### src/rtl/fetch_pkg.sv
// Shared types for the instruction-fetch front end.
//   fetch_state_t : request tracking state of the fetch FSM
//   fetch_entry_t : {pc, instr} pair buffered between memory and decode
//                   (default-width form; fetch_stage builds a
//                   WIDTH-generic equivalent with the same layout)
package fetch_pkg;

  typedef enum logic [1:0] {
    IDLE    = 2'd0,  // no request outstanding
    WAIT    = 2'd1,  // request outstanding, result wanted
    DISCARD = 2'd2   // request outstanding, result dropped on arrival
  } fetch_state_t;

  localparam int FETCH_WIDTH = 16;

  typedef struct packed {
    logic [FETCH_WIDTH-1:0] pc;
    logic [FETCH_WIDTH-1:0] instr;
  } fetch_entry_t;

endpackage

### src/rtl/sync_fifo.sv
// Synchronous FIFO with single-cycle flush, used as the prefetch queue.
// Ports:
//   clk, reset  : clock, synchronous active-high reset
//   flush       : empties the queue next cycle; a pop in the same cycle
//                 still completes (its data was already presented)
//   push, din   : write an entry (ignored when full, flushing or in reset)
//   pop         : remove the head (ignored when empty)
//   dout, valid : head entry and its valid flag (valid = count != 0)
//   count       : occupancy, 0..DEPTH
module sync_fifo #(
  parameter  int WIDTH_E = 32,
  parameter  int DEPTH   = 4,
  localparam int AW      = $clog2(DEPTH),
  localparam int CW      = AW + 1
) (
  input  logic               clk,
  input  logic               reset,
  input  logic               flush,
  input  logic               push,
  input  logic [WIDTH_E-1:0] din,
  input  logic               pop,
  output logic [WIDTH_E-1:0] dout,
  output logic               valid,
  output logic [CW-1:0]      count
);

  logic [WIDTH_E-1:0] mem [DEPTH];
  logic [AW-1:0]      wr_ptr;
  logic [AW-1:0]      rd_ptr;
  logic               push_ok;
  logic               pop_ok;

  assign push_ok = push && !flush && !reset && (count != CW'(DEPTH));
  assign pop_ok  = pop && (count != '0);
  assign valid   = (count != '0);
  assign dout    = mem[rd_ptr];

  // DEPTH is a power of two, so the pointers wrap by natural overflow.
  always_ff @(posedge clk) begin
    if (reset || flush) begin
      wr_ptr <= '0;
      rd_ptr <= '0;
      count  <= '0;
    end else begin
      if (push_ok) wr_ptr <= wr_ptr + 1'b1;
      if (pop_ok)  rd_ptr <= rd_ptr + 1'b1;
      count <= count + CW'(push_ok) - CW'(pop_ok);
    end
  end

  always_ff @(posedge clk) begin
    if (push_ok) mem[wr_ptr] <= din;
  end

endmodule

### src/rtl/fetch_stage.sv
// Instruction-fetch front end: PC register, incrementer, branch redirect
// and a prefetch queue feeding decode.
// Ports:
//   CLK, reset          : clock, synchronous active-high reset
//   mem_req/addr/ack/data : instruction memory read; req held until ack,
//                         addr stable while req is high, ack may come in
//                         the same cycle req rises
//   redirect, redirect_pc : taken branch/jump: flush queue, refetch target
//   out_valid/ready/instr/pc : queue head towards decode
//   pc_val              : current fetch PC
//   count               : queue occupancy
//   dbg_state           : fetch FSM state, for observation only
//
// Handshake (decode side): an entry is transferred in every cycle where
// out_valid && out_ready at the rising edge; out_valid depends only on
// registered state, never combinationally on out_ready or redirect. A
// transfer in a redirect cycle is still a delivered entry.
module fetch_stage
  import fetch_pkg::*;
#(
  parameter int               WIDTH    = 16,
  parameter int               DEPTH    = 4,
  parameter int               STEP     = 1,
  parameter logic [WIDTH-1:0] RESET_PC = '0,
  localparam int              CW       = $clog2(DEPTH) + 1
) (
  input  logic             CLK,
  input  logic             reset,
  output logic             mem_req,
  output logic [WIDTH-1:0] mem_addr,
  input  logic             mem_ack,
  input  logic [WIDTH-1:0] mem_data,
  input  logic             redirect,
  input  logic [WIDTH-1:0] redirect_pc,
  output logic             out_valid,
  input  logic             out_ready,
  output logic [WIDTH-1:0] out_instr,
  output logic [WIDTH-1:0] out_pc,
  output logic [WIDTH-1:0] pc_val,
  output logic [CW-1:0]    count,
  output fetch_state_t     dbg_state
);

  localparam logic [WIDTH-1:0] STEP_W = WIDTH'(STEP);

  typedef struct packed {
    logic [WIDTH-1:0] pc;
    logic [WIDTH-1:0] instr;
  } entry_t;

  fetch_state_t     state;
  logic [WIDTH-1:0] pc;
  logic [WIDTH-1:0] req_addr;
  logic             issue;
  logic             push;
  logic             pop;
  entry_t           push_entry;
  entry_t           head;

  // A new request only starts from IDLE with room in the queue; since at
  // most one request is ever outstanding, a push can never find it full.
  assign issue    = !reset && (state == IDLE) && (count < CW'(DEPTH)) && !redirect;
  assign mem_req  = issue || (!reset && (state != IDLE));
  assign mem_addr = (state == IDLE) ? pc : req_addr;

  // Data is kept only for a live request that is not being redirected away.
  assign push             = !reset && !redirect && mem_ack && (issue || (state == WAIT));
  assign push_entry.pc    = (state == IDLE) ? pc : req_addr;
  assign push_entry.instr = mem_data;
  assign pop              = out_valid && out_ready;

  sync_fifo #(
    .WIDTH_E (2 * WIDTH),
    .DEPTH   (DEPTH)
  ) u_queue (
    .clk   (CLK),
    .reset (reset),
    .flush (redirect),
    .push  (push),
    .din   (push_entry),
    .pop   (pop),
    .dout  (head),
    .valid (out_valid),
    .count (count)
  );

  assign out_pc    = head.pc;
  assign out_instr = head.instr;
  assign pc_val    = pc;
  assign dbg_state = state;

  always_ff @(posedge CLK) begin
    if (reset) begin
      state    <= IDLE;
      pc       <= RESET_PC;
      req_addr <= RESET_PC;
    end else if (redirect) begin
      pc <= redirect_pc;
      // An outstanding request must still be retired by its ack; until
      // then its result is unwanted.
      if ((state != IDLE) && mem_ack) state <= IDLE;
      else if (state == WAIT)         state <= DISCARD;
    end else begin
      case (state)
        IDLE: begin
          if (issue) begin
            if (mem_ack) begin
              pc <= pc + STEP_W;
            end else begin
              req_addr <= pc;
              state    <= WAIT;
            end
          end
        end
        WAIT: begin
          if (mem_ack) begin
            pc    <= pc + STEP_W;
            state <= IDLE;
          end
        end
        DISCARD: begin
          if (mem_ack) state <= IDLE;
        end
        default: state <= IDLE;
      endcase
    end
  end

endmodule

### config.mk
export PLATFORM = ihp-sg13g2
export DESIGN_NAME = fetch_stage
export DESIGN_NICKNAME = d
export VERILOG_FILES = /design/src/rtl/fetch_pkg.sv /design/src/rtl/sync_fifo.sv /design/src/rtl/fetch_stage.sv
export SDC_FILE = /design/constraint.sdc
export NUM_CORES = 1
export LEC_CHECK = 0
export BUFFER_PORTS_ARGS = -buffer_cell sg13g2_buf_2
export CAP_MARGIN = 25
export CORE_UTILIZATION = 54
export DETAILED_ROUTE_END_ITERATION = 8
export PLACE_DENSITY_LB_ADDON = 0.3
export SYNTH_ARGS = -nofsm -noshare
export SYNTH_HDL_FRONTEND = slang
export SYNTH_SLANG_ARGS = --single-unit
### constraint.sdc
create_clock -name CLK -period 1.99 [get_ports CLK]
set_clock_uncertainty 0.1 [all_clocks]
set_input_delay 0.0995 -clock CLK [delete_from_list [all_inputs] [get_ports CLK]]
set_output_delay 0.0995 -clock CLK [all_outputs]
set_load 0.01 [all_outputs]
---- Yosys cells after proc, flatten, opt, wreduce, memory -nomap -nowiden ----
Memories as Yosys holds them, arrays and structs flattened. A register that Yosys moved wholly into a read port is not among the register bits.
Index checks and enable logic that the tools add are counted.
operators by class
  add/sub/neg operators ................... 5
  $lt $le $gt $ge ......................... 1
  eq/ne operators ......................... 7
  multiplexer cells ....................... 16
  bitwise logic cells ..................... 2
  reduce and logical (&&, ||, !) cells .... 26
operator list
  cell                                                    number
  two-way mux 16 bit                                      4
  one-hot mux 16 bit (2 select lines)                     1
  adder 16 x 1 -> 16 bit (second input constant)          1
  two-way mux 2 bit                                       8
  logical AND 1 bit                                       13
  inequality test 3 bit (second input constant)           3
  AND reduction 4 bit                                     2
  inequality test 3 x 1 -> 1 bit (second input constant)  2
  nonzero test 3 bit                                      2
  adder 2 x 1 -> 2 bit (second input constant)            2
  one-hot mux 2 bit (2 select lines)                      1
  adder 3 x 1 -> 3 bit                                    1
  logical OR 1 bit                                        3
  less-than comparator 3 bit (second input constant)      1
  subtractor 3 x 1 -> 3 bit                               1
  equality test 2 x 1 -> 1 bit (second input constant)    1
  equality test 2 bit (second input constant)             1
  logical NOT 1 bit                                       2
  logical NOT 2 bit                                       1
  two-way mux 1 bit                                       2
  NOT 1 bit                                               2
  AND reduction 2 bit                                     1
  nonzero test 2 bit                                      1
  OR reduction 2 bit                                      1
word-level totals
  register bits after elaboration ......... 41
  memory bits (writable) .................. 128
  bits of input ports ..................... 37
  output and inout port bits .............. 71
  logic and storage cells ................. 64
  memories ................................ 1
memories
  name         depth  bits a word  rd ports  clocked after Yosys merged registers in  write ports  line             source
  u_queue.mem  4      32           1         1                                        1            sync_fifo.sv:27  logic [WIDTH_E-1:0] mem [DEPTH];

---- Logic depth before layout (Yosys ltp) ----
  depth in word-level cells ............... 11
  depth in mapped cells ................... 9
  gate-level depth less buffers ........... 5

---- Cells and area by module ----
Synthesis repeated with hierarchy kept, for this count alone.
unflattened totals
  cell total of the unflattened synthesis .. 593
  area, all modules ....................... 14,770.9 µm²
modules (own cells, without submodules)
  module       times used  cells each  area each (µm²)  seq. area each (µm²)
  sync_fifo    1           373         11,162.1         6,711.5
  fetch_stage  1           220         3,608.8          1,665.6

---- Least setup slack after synthesis ----
OpenSTA, ideal clock, no wires.
  path type ............................... register to register
  start point ............................. register u_queue.count[2]
  end point ............................... memory u_queue.mem[3][10]
  setup time .............................. 0.118 ns
  arrival time ............................ 1.210 ns
  required time ........................... 1.772 ns
  slack ................................... 0.562 ns
  cell stages (with the launch flop) ...... 9
  path buffers ............................ 3
  clock period less this slack ............ 1.428 ns
  path through ............................ dfrbpq_1 -> buf_16 -> or3_2 -> a21oi_2 -> nand4_1 -> or2_1 -> buf_8 -> buf_16 -> mux2_1
between the ends
  cells in the longest elaborated chain, start to end .. 10
  elaborated cells between the ends (all ways) .. 11
  those cells by class .................... order compare: 1; eq/ne: 1; mux: 2; reduce/logical: 7
RTL lines
  what                                         line               source
  from (decl)                                  sync_fifo.sv:24    output logic [CW-1:0] count
  from (signal assigned)                       sync_fifo.sv:47    count <= count + CW'(push_ok) - CW'(pop_ok);
  less-than comparator 3 bit                   fetch_stage.sv:62  assign issue = !reset && (state == IDLE) && (count < CW'(DEPTH)) && !redirect;
  logical AND 1 bit (2 in a row)               fetch_stage.sv:62
  logical OR 1 bit                             fetch_stage.sv:67  assign push = !reset && !redirect && mem_ack && (issue || (state == WAIT));
  logical AND 1 bit                            fetch_stage.sv:67
  logical AND 1 bit (2 in a row)               sync_fifo.sv:33    assign push_ok = push && !flush && !reset && (count != CW'(DEPTH));
  logical AND 1 bit (*)                        sync_fifo.sv:33
  two-way mux 1 bit (*)                        sync_fifo.sv:52    if (push_ok) mem[wr_ptr] <= din;
  two-way mux 1 bit (not written as such) (*)  sync_fifo.sv:52
  to (decl)                                    sync_fifo.sv:27
Mark *: on every way between the ends. The rest lies on a longest branch, timed or not.

---- Final worst setup path ----
  start point ............................. register state[1], in the netlist dbg_state[1]
  end point ............................... output port mem_addr[12]
between the ends
  cells in the longest elaborated chain, start to end .. 2
RTL lines
  what                    line                source
  from (decl)             fetch_stage.sv:51   fetch_state_t state;
  from (signal assigned)  fetch_stage.sv:94   state <= IDLE;
  from (signal assigned)  fetch_stage.sv:101  if ((state != IDLE) && mem_ack) state <= IDLE;
  from (signal assigned)  fetch_stage.sv:102  else if (state == WAIT) state <= DISCARD;
  logical NOT 2 bit       fetch_stage.sv:64   assign mem_addr = (state == IDLE) ? pc : req_addr;
  two-way mux 16 bit      fetch_stage.sv:64
  to (decl)               fetch_stage.sv:30   output logic [WIDTH-1:0] mem_addr,
No other way between the ends.

==> impl_metrics.ini <==
[layout]
layout-drive-gt1-share_pct = 17.97
multiInputGateArea_um2 = 5724
synthToLayoutAreaGrowth_pct = 27.13
regArea_um2 = 8377
layout.core_utilization_pct = 70.48
most-common-layout-cells = dfrbpq_1, tiehi, mux2_1
post-route-cell-area_um2 = 19030
antenna_cells = 0
n_fill_cell = 1139
num-nets-final = 1013

[route]
wl_metal4_um = 659
wl_metal3_um = 11720
detailedRoute.firstIterationViolations = 336
via_count = 5649
avgViaCountPerCell = 5.735
ant_nets = 0
finalWirelength_um = 27460
drcViolationCount = 0
firstDrtPassIters = 4
wire_per_inst_um = 27.88
routedLengthmetal2_um = 15080

[sta]
timing.slew.headroom_pct = 81.22
number_of_max_fanout_violations_in_the_final_report = 1
rsz0062_at_grt = no
min_period_over_period_pct = 87.98
timing.fmax_mhz = 571.2
worst_pin_slew_ns = 0.4708
timing.hold.ws_ns = 0.04030
count_of_final_setup_violators = 0
setup_total_negative_slack_ns = 0
slew_viols_final = 0
finalHoldViolations = 0
finalWorstPathRequiredPeriod_ns = 1.751

[yosys]
synth_top_cell_area_share_pct = 55.98
synth.avg_cell_area_um2 = 24.70
synth_area_um2 = 14970
synthCells = 606
synth.distinct_cells = 38
synthDominantAreaCellType = dfrbpq_1
synth_area_leaders = dfrbpq_1, mux2_1, mux4_1
ys.flop_type = dfrbpq_1
synth_seq_cells = 171
share_of_synthesized_area_occupied_by_flip_flops_and_latches_pct = 55.98
synthesis_warnings = 1

[setup_path]
critical_path.max_fanout = 8
timing.critical_path.from = dbg_state[1]
endpoint = mem_addr[12]
r2r_slack_ns = 0.26
cp.arrival_ns = 1.55
regToRegEndpoint = u_queue.mem[0][30]
number_of_cell_instances_on_the_worst_register_to_register_path = 6
data_required_time_of_the_worst_path_ns = 1.79
worstSetupEndpointType = primary output
critical_path_launch_point_type = register
critPathKind = reg2out
reg2reg_from = u_queue.count[2]

[clock_network]
cts_made_buffers = 49
cts_buffer_depth = 3
tritoncts = done
clock_tree.root_cell = buf_8
cts.htree.levels = 5
post_cts_resize_count = 0
clk-insertion-delay-late_ns = 0.37
clock_transition_at_the_register_clock_pins_on_the_worst_setup_and_hold_paths_after_cts_ns = 0.03
cts_num_sinks = 171

[place]
dpl_cell_area_um2 = 16820
gp_congestion = 0.5501
detailedPlacementHpwl_um = 20480
portBuffers = 107

[floorplan]
die-height_um = 201.5
num_io_pins = 108
fp.dieW_um = 201.5
core_region_area_um2 = 26990
initial_utilization_pct = 55.44
floorplan.die_area_um2 = 40590
num_tap_cells = 0
num_rows = 43

[global_route]
global_route.overflow_total = 0
first_pass_grt_wire_length_um = 43080
grtUsageTotal_pct = 9.233
grt_antenna_before_repair = 0
vias_in_the_first_global_route = 6220
pin_count_of_the_biggest_net_entering_global_routing = 17

[outcome]
failed_checks = max-fanout violations
run_status = finished, violations left

[pwr]
powerDensity_nw_per_um2 = 482.1
max-vdd-ir-drop_v = 0.005237
post-layout-total-power_mw = 9.172
p_leak_nw = 643.5

[min_path]
worst_hold_path_type = in2reg

[job]
cap_viol_max_count = 0
## layer usage
layer | global-route usage [%] | part of all wire, % | vias up
Metal5 | 0 | 0 | -
Metal4 | 0.1544 | 2.4 | 0
Metal3 | 14.01 | 43 | 133
Metal2 | 23.79 | 55 | 2578
Metal1 | - | - | 2938
## state kept, by name, summed over array words and instances (netlist names), named ones only
name / cells
req_addr: 16
u_queue.mem: 128
u_queue.rd_ptr: 2
dbg_state: 2
u_queue.count: 3
pc_val: 16
u_queue.wr_ptr: 2
## cells by family (layout without fill, tap and decap cells)
family / Yosys count / count (layout) / synth area share [%]
muxes: 178 / 178 / 25.85
DFF: 171 / 171 / 55.98
and+or+nand+nor: 141 / 141 / 8.596
buffers and inverters: 60 / 269 / 5.723
AOI/OAI and AO/OA: 46 / 46 / 2.934
xor gates and xnor gates: 9 / 9 / 0.8729
other: 1 / 171 / 0.04850
## where the power goes
group	switching, mW	internal [mW]	total (mW)
clock network	1.12	2.40	3.52
logic	0.297	0.383	0.681
registers	0.0815	4.89	4.97
## layout make-up
class / count / share of cell area (%)
timing repair buffer: 198 / 10.81
multi-input combinational: 374 / 30.09
inverter: 11 / 0.3242
clock inverter: 11 / 0.3147
tie: 171 / 6.523
clock buffer: 49 / 7.906
sequential: 171 / 44.03
## metrics by stage
step	setup WS [ns]	instances
2_1_floorplan	0.5622	776
3_3_place_gp	0.3090	886
3_5_place_dp	0.2466	886
4_1_cts	0.2087	985
5_1_grt	0.07009	985
6_report	0.2393	985
## synthesized netlist by cell type (2+ instances only)
cell,n
nand4_1,6
nor4_1,12
xor2_1,3
or3_1,3
nand2b_1,5
dfrbpq_1,171
and3_1,4
inv_1,10
buf_1,25
nor4_2,2
nand2_1,48
mux2_1,146
nand3b_1,2
buf_4,2
xnor2_1,6
nor3_1,15
o21ai_1,11
a21oi_1,30
nand3_1,12
buf_16,7
mux4_1,32
and4_1,2
buf_2,6
buf_8,9
and2_1,5
a21o_1,3
or2_1,2
nor2_1,17
## worst min path at each step
stage                     slack (ns)           end     start  cells past startpoint
final                           0.04   req_addr[6]  redirect                      5
after global placement          0.17  dbg_state[0]   mem_ack                      2
after global routing            0.04   req_addr[6]  redirect                      5
after floorplan                 0.06  dbg_state[0]   mem_ack                      1
after detailed placement        0.18  dbg_state[0]   mem_ack                      2
after CTS                      0.008   req_addr[6]  redirect                      5
## what timing repair did
action / 4_1_cts / 5_1_grt
endpoints found under the setup margin: 0 / 0
hold endpoints to repair: 92 / 0
setup buffers: 0 / 0
hold buffers: 39 / 0
## worst max-delay path, cell delays in order (launching register included)
cell and delay, ns:
dfrbpq_1 0.25, nor2_1 0.26, buf_1 0.27, mux2_1 0.29
buf_2 0.12
(Power assumes the default switching activity.)
